$ cat src/rtl/reg_window_file_if.sv
// rtl/reg_window_file_if.sv - windowed register file port bundle
interface reg_window_file_if #(
    parameter int WORD_WIDTH = 16,
    parameter int NIB_WIDTH  = 4,
    parameter int WIN_WIDTH  = 2
);
    logic [NIB_WIDTH-1:0]  rd_a_num;
    logic [WORD_WIDTH-1:0] rd_a_data;
    logic [NIB_WIDTH-1:0]  rd_b_num;
    logic [WORD_WIDTH-1:0] rd_b_data;
    logic [NIB_WIDTH-1:0]  wr_num;
    logic [WORD_WIDTH-1:0] wr_val;
    logic                  set;
    logic                  push;
    logic                  pop;
    logic [WIN_WIDTH-1:0]  win;
    logic                  busy;
    logic                  overflow;
    logic                  underflow;

    modport master (
        output rd_a_num, rd_b_num, wr_num, wr_val, set, push, pop,
        input  rd_a_data, rd_b_data, win, busy, overflow, underflow
    );

    modport slave (
        input  rd_a_num, rd_b_num, wr_num, wr_val, set, push, pop,
        output rd_a_data, rd_b_data, win, busy, overflow, underflow
    );
endinterface

$ cat src/rtl/reg_window_file.sv
// rtl/reg_window_file.sv - register file with push/pop windows and bypassed reads
module reg_window_file #(
    parameter int WORD_WIDTH = 16,
    parameter int NIB_WIDTH  = 4,
    parameter int WIN_WIDTH  = 2
) (
    input  logic              clk,
    input  logic              reset,
    reg_window_file_if.slave  bus
);
    localparam int AW    = WIN_WIDTH + NIB_WIDTH;
    localparam int DEPTH = 1 << AW;

    localparam logic [WIN_WIDTH-1:0] WIN_ONE = 1;
    localparam logic [WIN_WIDTH-1:0] WIN_MAX = '1;
    localparam logic [WIN_WIDTH-1:0] WIN_MIN = '0;
    localparam logic [NIB_WIDTH-1:0] NIB_ONE = 1;
    localparam logic [NIB_WIDTH-1:0] NIB_MAX = '1;

    typedef enum logic {IDLE, CLEAR} state_t;

    state_t                state;
    logic [NIB_WIDTH-1:0]  cnt;
    logic [WIN_WIDTH-1:0]  win;
    logic                  overflow;
    logic                  underflow;
    logic [WORD_WIDTH-1:0] mem [DEPTH];

    always_ff @(posedge clk) begin
        if (reset) begin
            for (int i = 0; i < DEPTH; i++) begin
                mem[i[AW-1:0]] <= '0;
            end
            state     <= IDLE;
            cnt       <= '0;
            win       <= '0;
            overflow  <= 1'b0;
            underflow <= 1'b0;
        end else begin
            case (state)
                IDLE: begin
                    // A write always lands in the window current at this edge,
                    // even when the same edge moves the window pointer.
                    if (bus.set) begin
                        mem[{win, bus.wr_num}] <= bus.wr_val;
                    end
                    if (bus.push && !bus.pop) begin
                        if (win == WIN_MAX) begin
                            overflow <= 1'b1;
                        end else begin
                            win   <= win + WIN_ONE;
                            cnt   <= '0;
                            state <= CLEAR;
                        end
                    end else if (bus.pop && !bus.push) begin
                        if (win == WIN_MIN) begin
                            underflow <= 1'b1;
                        end else begin
                            win <= win - WIN_ONE;
                        end
                    end
                end
                CLEAR: begin
                    // Requests arriving here are dropped, not queued.
                    mem[{win, cnt}] <= '0;
                    cnt             <= cnt + NIB_ONE;
                    if (cnt == NIB_MAX) begin
                        state <= IDLE;
                    end
                end
                default: state <= IDLE;
            endcase
        end
    end

    always_comb begin
        bus.rd_a_data = mem[{win, bus.rd_a_num}];
        bus.rd_b_data = mem[{win, bus.rd_b_num}];
        if (state == CLEAR) begin
            bus.rd_a_data = '0;
            bus.rd_b_data = '0;
        end else if (bus.set) begin
            if (bus.wr_num == bus.rd_a_num) bus.rd_a_data = bus.wr_val;
            if (bus.wr_num == bus.rd_b_num) bus.rd_b_data = bus.wr_val;
        end
    end

    assign bus.win       = win;
    assign bus.busy      = (state == CLEAR);
    assign bus.overflow  = overflow;
    assign bus.underflow = underflow;
endmodule

$ cat src/flat_wrapper.sv
// flat-port wrapper written by rule: the top's interface ports become plain ports
module reg_window_file_flat 
#(
    parameter int WORD_WIDTH = 16,
    parameter int NIB_WIDTH  = 4,
    parameter int WIN_WIDTH  = 2
)
  (clk, reset, bus_rd_a_num, bus_rd_b_num, bus_wr_num, bus_wr_val, bus_set, bus_push, bus_pop, bus_rd_a_data, bus_rd_b_data, bus_win, bus_busy, bus_overflow, bus_underflow);
  reg_window_file_if #(.WORD_WIDTH(WORD_WIDTH), .NIB_WIDTH(NIB_WIDTH), .WIN_WIDTH(WIN_WIDTH)) bus_i ();
  input  logic clk;
  input  logic reset;
  input wire logic [$bits(bus_i.rd_a_num)-1:0] bus_rd_a_num;
  input wire logic [$bits(bus_i.rd_b_num)-1:0] bus_rd_b_num;
  input wire logic [$bits(bus_i.wr_num)-1:0] bus_wr_num;
  input wire logic [$bits(bus_i.wr_val)-1:0] bus_wr_val;
  input wire logic [$bits(bus_i.set)-1:0] bus_set;
  input wire logic [$bits(bus_i.push)-1:0] bus_push;
  input wire logic [$bits(bus_i.pop)-1:0] bus_pop;
  output wire logic [$bits(bus_i.rd_a_data)-1:0] bus_rd_a_data;
  output wire logic [$bits(bus_i.rd_b_data)-1:0] bus_rd_b_data;
  output wire logic [$bits(bus_i.win)-1:0] bus_win;
  output wire logic [$bits(bus_i.busy)-1:0] bus_busy;
  output wire logic [$bits(bus_i.overflow)-1:0] bus_overflow;
  output wire logic [$bits(bus_i.underflow)-1:0] bus_underflow;
  assign bus_i.rd_a_num = bus_rd_a_num;
  assign bus_i.rd_b_num = bus_rd_b_num;
  assign bus_i.wr_num = bus_wr_num;
  assign bus_i.wr_val = bus_wr_val;
  assign bus_i.set = bus_set;
  assign bus_i.push = bus_push;
  assign bus_i.pop = bus_pop;
  assign bus_rd_a_data = bus_i.rd_a_data;
  assign bus_rd_b_data = bus_i.rd_b_data;
  assign bus_win = bus_i.win;
  assign bus_busy = bus_i.busy;
  assign bus_overflow = bus_i.overflow;
  assign bus_underflow = bus_i.underflow;
  reg_window_file #(.WORD_WIDTH(WORD_WIDTH), .NIB_WIDTH(NIB_WIDTH), .WIN_WIDTH(WIN_WIDTH)) u_core (.clk(clk), .reset(reset), .bus(bus_i));
endmodule
$ cat config.mk
export PLATFORM = ihp-sg13g2
export DESIGN_NAME = reg_window_file_flat
export DESIGN_NICKNAME = d
export VERILOG_FILES = /design/src/rtl/reg_window_file_if.sv /design/src/rtl/reg_window_file.sv /design/src/flat_wrapper.sv
export SDC_FILE = /design/constraint.sdc
export NUM_CORES = 2
export LEC_CHECK = 0
export BUFFER_PORTS_ARGS = -buffer_cell sg13g2_buf_2
export CAP_MARGIN = 25
export CORE_MARGIN = 20
export CORE_UTILIZATION = 42
export DETAILED_ROUTE_END_ITERATION = 12
export GPL_TIMING_DRIVEN = 0
export PLACE_DENSITY_LB_ADDON = 0.15
export SLEW_MARGIN = 20
export SYNTH_ARGS = -nofsm -noshare
export SYNTH_HDL_FRONTEND = slang
export SYNTH_SLANG_ARGS = --single-unit
$ cat constraint.sdc
create_clock -name clk -period 1.9 [get_ports clk]
set_input_delay 0 -clock clk [delete_from_list [all_inputs] [get_ports clk]]
set_output_delay 0 -clock clk [all_outputs]
set_load 0.02 [all_outputs]
== Word level (Yosys, flattened, before mapping) ==
Memories as Yosys holds them, arrays and structs flattened.
Index checks and enable logic that the tools add are counted.

* Output and inout port bits: 37
* Input bits: 33
* RAM bits: 1,024
* Logic and storage cells: 63
* Flip-flop bits (word level): 9
* Memories: 1

* Reductions and logical operators: 12
* Add/sub/neg operators: 3
* Equal/unequal tests: 8
* Bitwise gates (word level): 2
* Mux-type cells: 32

{| class="wikitable"
|+ Memories
! name !! depth !! width !! read ports !! clocked after Yosys merged registers in !! wr ports !! line !! RTL
|-
| u_core.mem || 64 || 16 || 2 || 0 || 64 || reg_window_file.sv:27 || <nowiki>logic [WORD_WIDTH-1:0] mem [DEPTH];</nowiki>
|}

{| class="wikitable"
|+ Operators by type and width
! operator !! count
|-
| two-way mux 16 bit || 8
|-
| OR reduction 16 bit || 2
|-
| two-way mux 1 bit || 14
|-
| two-way mux 6 bit || 2
|-
| equality test 4 bit || 2
|-
| two-way mux 2 bit || 4
|-
| two-way mux 4 bit || 2
|-
| one-hot mux 4 bit (2 select lines) || 1
|-
| AND reduction 4 bit || 2
|-
| adder 4 x 1 -> 4 bit (second input constant) || 1
|-
| equality test 4 bit (second input constant) || 1
|-
| inequality test 2 x 1 -> 1 bit (second input constant) || 2
|-
| inequality test 2 bit (second input constant) || 2
|-
| AND reduction 3 bit || 1
|-
| adder 2 x 1 -> 2 bit (second input constant) || 1
|-
| equality test 2 bit (second input constant) || 1
|-
| logical AND 1 bit || 2
|-
| logical NOT 1 bit || 2
|-
| logical NOT 2 bit || 1
|-
| inverter 1 bit || 2
|-
| one-hot mux 1 bit (2 select lines) || 1
|-
| AND reduction 2 bit || 1
|-
| nonzero test 2 bit || 1
|-
| subtractor 2 x 1 -> 2 bit (second input constant) || 1
|}

== Longest topological paths before layout ==
* Word-level depth: 7
* Depth in mapped cells: 12
* Depth with buffers taken out: 6

== Worst setup path after synthesis ==
No wires, ideal clock.

* Kind: reg-to-reg
* From: register u_core.state (netlist: u_core.bus.busy)
* To: memory u_core.mem[27][10]
* Clock period less this slack: 1.356 ns
* Cell stages (with the launch flop): 12
* Arrival time: 1.238 ns
* Setup slack: 0.544 ns
* Data required time: 1.782 ns
* Cell sequence: dfrbpq_1 buf_16 nor2b_2 buf_8 and2_1 a21oi_2 a21oi_2 buf_8 nand2_2 buf_8 buf_16 mux2_1

{| class="wikitable"
|+ RTL lines
! element !! line !! RTL
|-
| start, declared || reg_window_file.sv:22 || <nowiki>state_t state;</nowiki>
|-
| start signal, assigned || reg_window_file.sv:34 || <nowiki>state <= IDLE;</nowiki>
|-
| start signal, assigned || reg_window_file.sv:53 || <nowiki>state <= CLEAR;</nowiki>
|-
| start signal, assigned || reg_window_file.sv:68 || <nowiki>state <= IDLE;</nowiki>
|-
| end, declared || reg_window_file.sv:27 ||
|}

== Final worst setup path ==
* From: input bus_rd_a_num[3]
* To: output bus_rd_a_data[2]

* Longest elaborated chain between the ends: 4
* Elaborated cells on any way between the ends: 5

{| class="wikitable"
|+ Ends and longest elaborated chain
! element !! line !! RTL
|-
| start, declared || flat_wrapper.sv:12 || <nowiki>input wire logic [$bits(bus_i.rd_a_num)-1:0] bus_rd_a_num;</nowiki>
|-
| memory read (64 x 16 bit) / equality test 4 bit (equally long branches) || n/a ||
|-
| two-way mux 16 bit || reg_window_file.sv:83 || <nowiki>if (bus.wr_num == bus.rd_a_num) bus.rd_a_data = bus.wr_val;</nowiki>
|-
| two-way mux 16 bit * || reg_window_file.sv:82 || <nowiki>end else if (bus.set) begin</nowiki>
|-
| two-way mux 16 bit * || reg_window_file.sv:79 || <nowiki>if (state == CLEAR) begin</nowiki>
|-
| end, declared || flat_wrapper.sv:19 || <nowiki>output wire logic [$bits(bus_i.rd_a_data)-1:0] bus_rd_a_data;</nowiki>
|}

Mark *: on every way between the ends. The rest lies on a longest branch, timed or not.

==> impl_results.html <==
<table>
<tr><th>Metric</th><th>Value</th></tr>
<tr><th colspan="2">Outcome</th></tr>
<tr><td>Outcome</td><td>complete, but fails checks</td></tr>
<tr><td>Violations in the final reports</td><td>max-fanout violations, negative setup slack</td></tr>
<tr><th colspan="2">Clocking</th></tr>
<tr><td>Clock buffer depth</td><td>4</td></tr>
<tr><td>Worst-skew pair later-pin latency</td><td>0.46 ns</td></tr>
<tr><td>Max H-tree Level</td><td>5</td></tr>
<tr><td>CTS sink cnt</td><td>1033</td></tr>
<tr><td>Root buffer cell</td><td>sg13g2_buf_16</td></tr>
<tr><td>Worst-path clk slew</td><td>0.03 ns</td></tr>
<tr><td>CTS tree</td><td>built</td></tr>
<tr><td>Number of buffers added by the clock tree synthesis step</td><td>179</td></tr>
<tr><th colspan="2">Pwr</th></tr>
<tr><td>Part of the power in combinational logic</td><td>0.109</td></tr>
<tr><td>Total net switching power</td><td>11.59 mW</td></tr>
<tr><td>Proportion of power drawn by the clock network</td><td>0.376</td></tr>
<tr><td>Static power due to leakage</td><td>9226 nW</td></tr>
<tr><td>Net Sw Frac</td><td>0.2011</td></tr>
<tr><td>Fraction of power consumed by sequential logic</td><td>0.515</td></tr>
<tr><td>Cell-internal power</td><td>46.03 mW</td></tr>
<tr><td>IR drop worst, VDD</td><td>10.82 mV</td></tr>
<tr><td>Power density relative to cell area</td><td>408.2 nW/um2</td></tr>
<tr><th colspan="2">Drt</th></tr>
<tr><td>Remaining routing DRC violations</td><td>0</td></tr>
<tr><td>Metal4 WL</td><td>84920 um</td></tr>
<tr><td>Total Wirelength</td><td>531100 um</td></tr>
<tr><td>DRC marker count from the first detailed-route iteration</td><td>8087</td></tr>
<tr><td>Routed length on Metal2</td><td>198300 um</td></tr>
<tr><td>Metal3 routed wirelength</td><td>225500 um</td></tr>
<tr><td>Via count of the routed design</td><td>56860</td></tr>
<tr><td>Antenna-violating nets left</td><td>0</td></tr>
<tr><td>Per-cell routed wire length</td><td>76.00 um</td></tr>
<tr><td>Routed vias/inst</td><td>8.137</td></tr>
<tr><td>Router iterations before antenna repair</td><td>12</td></tr>
<tr><td>Highest signal layer in the routed design</td><td>Metal5</td></tr>
<tr><th colspan="2">Logic synthesis</th></tr>
<tr><td>Unique masters post-synth</td><td>38</td></tr>
<tr><td>Main combinational cell family by area after synthesis</td><td>multiplexers</td></tr>
<tr><td>Average size of a mapped cell</td><td>22.59 um2</td></tr>
<tr><td>Sequential fraction of the synthesis area</td><td>0.4396</td></tr>
<tr><td>Cell taking the most area after synthesis</td><td>sg13g2_dfrbpq_1</td></tr>
<tr><td>Number of flip-flops and latches in the synthesized netlist</td><td>1033</td></tr>
<tr><td>Gate count after technology mapping</td><td>5097</td></tr>
<tr><td>Cell area after synthesis</td><td>115100 um2</td></tr>
<tr><td>Synth warn</td><td>1</td></tr>
<tr><td>Synthesized-area fraction occupied by and/or/nand/nor cells</td><td>0.1070</td></tr>
<tr><td>Multiplexer fraction of the synthesized cell area</td><td>0.2987</td></tr>
<tr><td>Cell types occupying the most area after synthesis</td><td>sg13g2_dfrbpq_1, sg13g2_mux4_1, sg13g2_mux2_1</td></tr>
<tr><td>Complex-gate fraction of the synthesized area</td><td>0.05855</td></tr>
<tr><td>Area share of the leading cell type in the synthesized netlist</td><td>0.4396</td></tr>
<tr><td>XOR/XNOR share of the synthesized area</td><td>0.0006304</td></tr>
<tr><th colspan="2">Setup path</th></tr>
<tr><td>Worst endpoint data arrival time</td><td>2.46 ns</td></tr>
<tr><td>Worst setup path category</td><td>input port to output port</td></tr>
<tr><td>Number of gates on the worst path with buffers counted</td><td>13</td></tr>
<tr><td>Cell type group with the largest total delay on the critical path</td><td>buffers and inverters</td></tr>
<tr><td>CP cell instances</td><td>buf_4, inv_1, buf_4, buf_4, buf_8, buf_4, buf_4, buf_2, a21oi_1, o21ai_1, a221oi_1, a221oi_1, buf_2</td></tr>
<tr><td>Largest stage delay on the critical path</td><td>0.51 ns</td></tr>
<tr><td>Crit path launch type</td><td>input port</td></tr>
<tr><td>Kind of capture point of the worst setup path</td><td>output port</td></tr>
<tr><td>Worst path buffer plus inverter count</td><td>9</td></tr>
<tr><td>Depth of the worst register-to-register path</td><td>9</td></tr>
<tr><td>Most repeated library cell on the critical path</td><td>sg13g2_buf_4</td></tr>
<tr><td>Slowest cell on the critical path</td><td>sg13g2_a221oi_1</td></tr>
<tr><td>Largest driver fanout on the critical path</td><td>8</td></tr>
<tr><td>Required time of the critical path</td><td>1.90 ns</td></tr>
<tr><th colspan="2">GRT</th></tr>
<tr><td>Overall overflow remaining after global route</td><td>0</td></tr>
<tr><td>Vias in the first global route</td><td>51140</td></tr>
<tr><td>Pin count of the biggest net entering global routing</td><td>17</td></tr>
<tr><td>Total routing usage reported by global routing</td><td>0.2080</td></tr>
<tr><td>Global-route wire length before repair</td><td>655700 um</td></tr>
<tr><td>Initial antenna violation count</td><td>4</td></tr>
<tr><th colspan="2">STA</th></tr>
<tr><td>Transition time of the tightest slew-check pin</td><td>0.6901 ns</td></tr>
<tr><td>Number of endpoints with negative hold slack in the final report</td><td>0</td></tr>
<tr><td>Max_slew headroom</td><td>0.7248</td></tr>
<tr><td>Setup repair after global routing missed its margin</td><td>yes</td></tr>
<tr><td>Setup-failing EPs final</td><td>44</td></tr>
<tr><td>Crit path time final</td><td>2.461 ns</td></tr>
<tr><td>Pins over their fanout limit</td><td>3</td></tr>
<tr><td>Timing-limited maximum frequency</td><td>406.3 MHz</td></tr>
<tr><td>Clock skew after layout</td><td>0.02369 ns</td></tr>
<tr><td>Post-route fraction of the period consumed by the critical path</td><td>1.295</td></tr>
<tr><td>Worst Setup Slack, final</td><td>-0.5614 ns</td></tr>
<tr><td>Max-slew violation count</td><td>0</td></tr>
<tr><th colspan="2">Cells and area</th></tr>
<tr><td>Most common cell after layout, fill and taps aside</td><td>sg13g2_tiehi</td></tr>
<tr><td>Final Instance Count excl. Fillers</td><td>6988</td></tr>
<tr><td>Share of the core filled with cells in the final layout</td><td>0.5210</td></tr>
<tr><td>Area growth from synthesis to final layout</td><td>22.63%</td></tr>
<tr><td>Number of nets in the final layout</td><td>7012</td></tr>
<tr><td>Post-layout instance area</td><td>141200 um2</td></tr>
<tr><td>Fraction of layout cells with a size suffix above 1</td><td>0.1758</td></tr>
<tr><td>Commonest non-fill, non-tap cells in the layout</td><td>sg13g2_tiehi, sg13g2_dfrbpq_1, sg13g2_mux2_1</td></tr>
<tr><th colspan="2">Place</th></tr>
<tr><td>Setup Slack @ Placement</td><td>-2.458 ns</td></tr>
<tr><td>Placed cells</td><td>6693</td></tr>
<tr><td>Dpl hpwl</td><td>435500 um</td></tr>
<tr><td>I/O Buffers</td><td>54</td></tr>
<tr><td>Global placement routability congestion</td><td>0.7039</td></tr>
<tr><td>Placed Area</td><td>126900 um2</td></tr>
<tr><th colspan="2">Worst hold path</th></tr>
<tr><td>Worst min path class</td><td>input port to flip-flop</td></tr>
<tr><td>Depth of the worst hold-timing path</td><td>4</td></tr>
<tr><th colspan="2">Die</th></tr>
<tr><td>Initial core utilization</td><td>0.4249</td></tr>
<tr><td>Die Area</td><td>317600 um2</td></tr>
<tr><td>Num rows</td><td>137</td></tr>
<tr><td>Core Area</td><td>270900 um2</td></tr>
<tr><td>Die width</td><td>563.6 um</td></tr>
<tr><td>Num ports</td><td>70</td></tr>
<tr><td>Chip height</td><td>563.6 um</td></tr>
<tr><td>Well Taps</td><td>0</td></tr>
<tr><th colspan="2">Flow run</th></tr>
<tr><td>Maximum Capacitance Violations</td><td>0</td></tr>
</table>
==> routing by layer <==
layer,vias up,global-route usage
Metal4,966,0.07939
Metal5,-,0.02232
Metal3,5405,0.3290
Metal2,27590,0.4140
Metal1,22900,-
==> area by class of cell <==
cell class | instances | area (um2)
antenna | 7 | 38.10
buffer | 665 | 11970
clock buffer | 182 | 8256
clock inverter | 1 | 5.443
fill | 14320 | 129800
inverter | 23 | 139.7
multi-input combinational | 3371 | 53810
sequential | 1033 | 50640
tie | 1033 | 7497
timing repair buffer | 673 | 8820
==> flip-flops by register name, summed over array words and instances (netlist names) <==
| register | count |
|---|---|
| u_core.mem | 1024 |
| u_core.cnt | 4 |
| u_core.bus.win | 2 |
| u_core.bus.overflow | 1 |
| u_core.bus.busy | 1 |
| u_core.bus.underflow | 1 |
==> metrics by stage <==
step	hold slack (ns)	setup TNS, ns	total power [mW]
2_1_floorplan	0.1268	0	32.76
3_3_place_gp	0.2600	-10.38	34.80
3_5_place_dp	0.2609	-425.67	35.46
4_1_cts	0.003061	-11.94	56.94
5_1_grt	0.01496	-13.55	58.07
6_report	0.1692	-11.74	57.63
==> synth_stat cells (all sizes together) <==
cell    instances
a21o           10
a21oi          85
a221oi         66
a22oi          57
and2           15
and3            3
and4            2
buf           669
dfrbpq       1033
inv            23
mux2          805
mux4          519
nand2         124
nand2b         51
nand3         422
nand3b          4
nand4           4
nor2           54
nor2b         654
nor3           14
nor4            7
o21ai         466
or2             3
or4             1
tiehi           1
xnor2           3
xor2            2
==> what timing repair did <==
item                                    4_1_cts  5_1_grt
hold buffers                                 18        0
setup buffers                                52       47
hold endpoints to repair                     60        0
pin swaps                                    84       66
endpoints found under the setup margin      991      342
cloned                                        0        0
gates resized for setup                     789      136
==> power groups by stage <==
stage	Sequential, mW	Clock [mW]	Combinational [mW]
floorplan	29.9	0	2.87
global route	29.7	22.1	6.25
finish	29.7	21.7	6.28
detailed placement	29.9	0	5.54
global placement	29.9	0	4.89
CTS	29.7	21.3	5.93
==> final timing paths <==
path	slack (ns)	start	end
worst max register to register	-0.01	u_core.bus.busy	u_core.mem[53][8]
worst min-delay path	0.17	bus_wr_val[10]	u_core.mem[20][10]
worst max-delay path	-0.56	bus_rd_a_num[3]	bus_rd_a_data[2]
worst min register to register	0.29	u_core.bus.underflow	u_core.bus.underflow
==> worst reg2reg max path, delay by kind of cell, from the launching register on <==
| kind | cells | stage delay (ns) |
|---|---|---|
| buffers and inverters | 6 | 1.21 |
| multiplexers | 1 | 0.21 |
| flip-flops | 1 | 0.20 |
| AND/OR/NAND/NOR | 2 | 0.16 |
==> cell families after synthesis <==
logic type      after synthesis
other cells                   1
compound gates              684
mux                        1324
simple gates               1358
buf+inv                     692
flops                      1033
xor+xnor                      5
(Power assumes the default switching activity.)
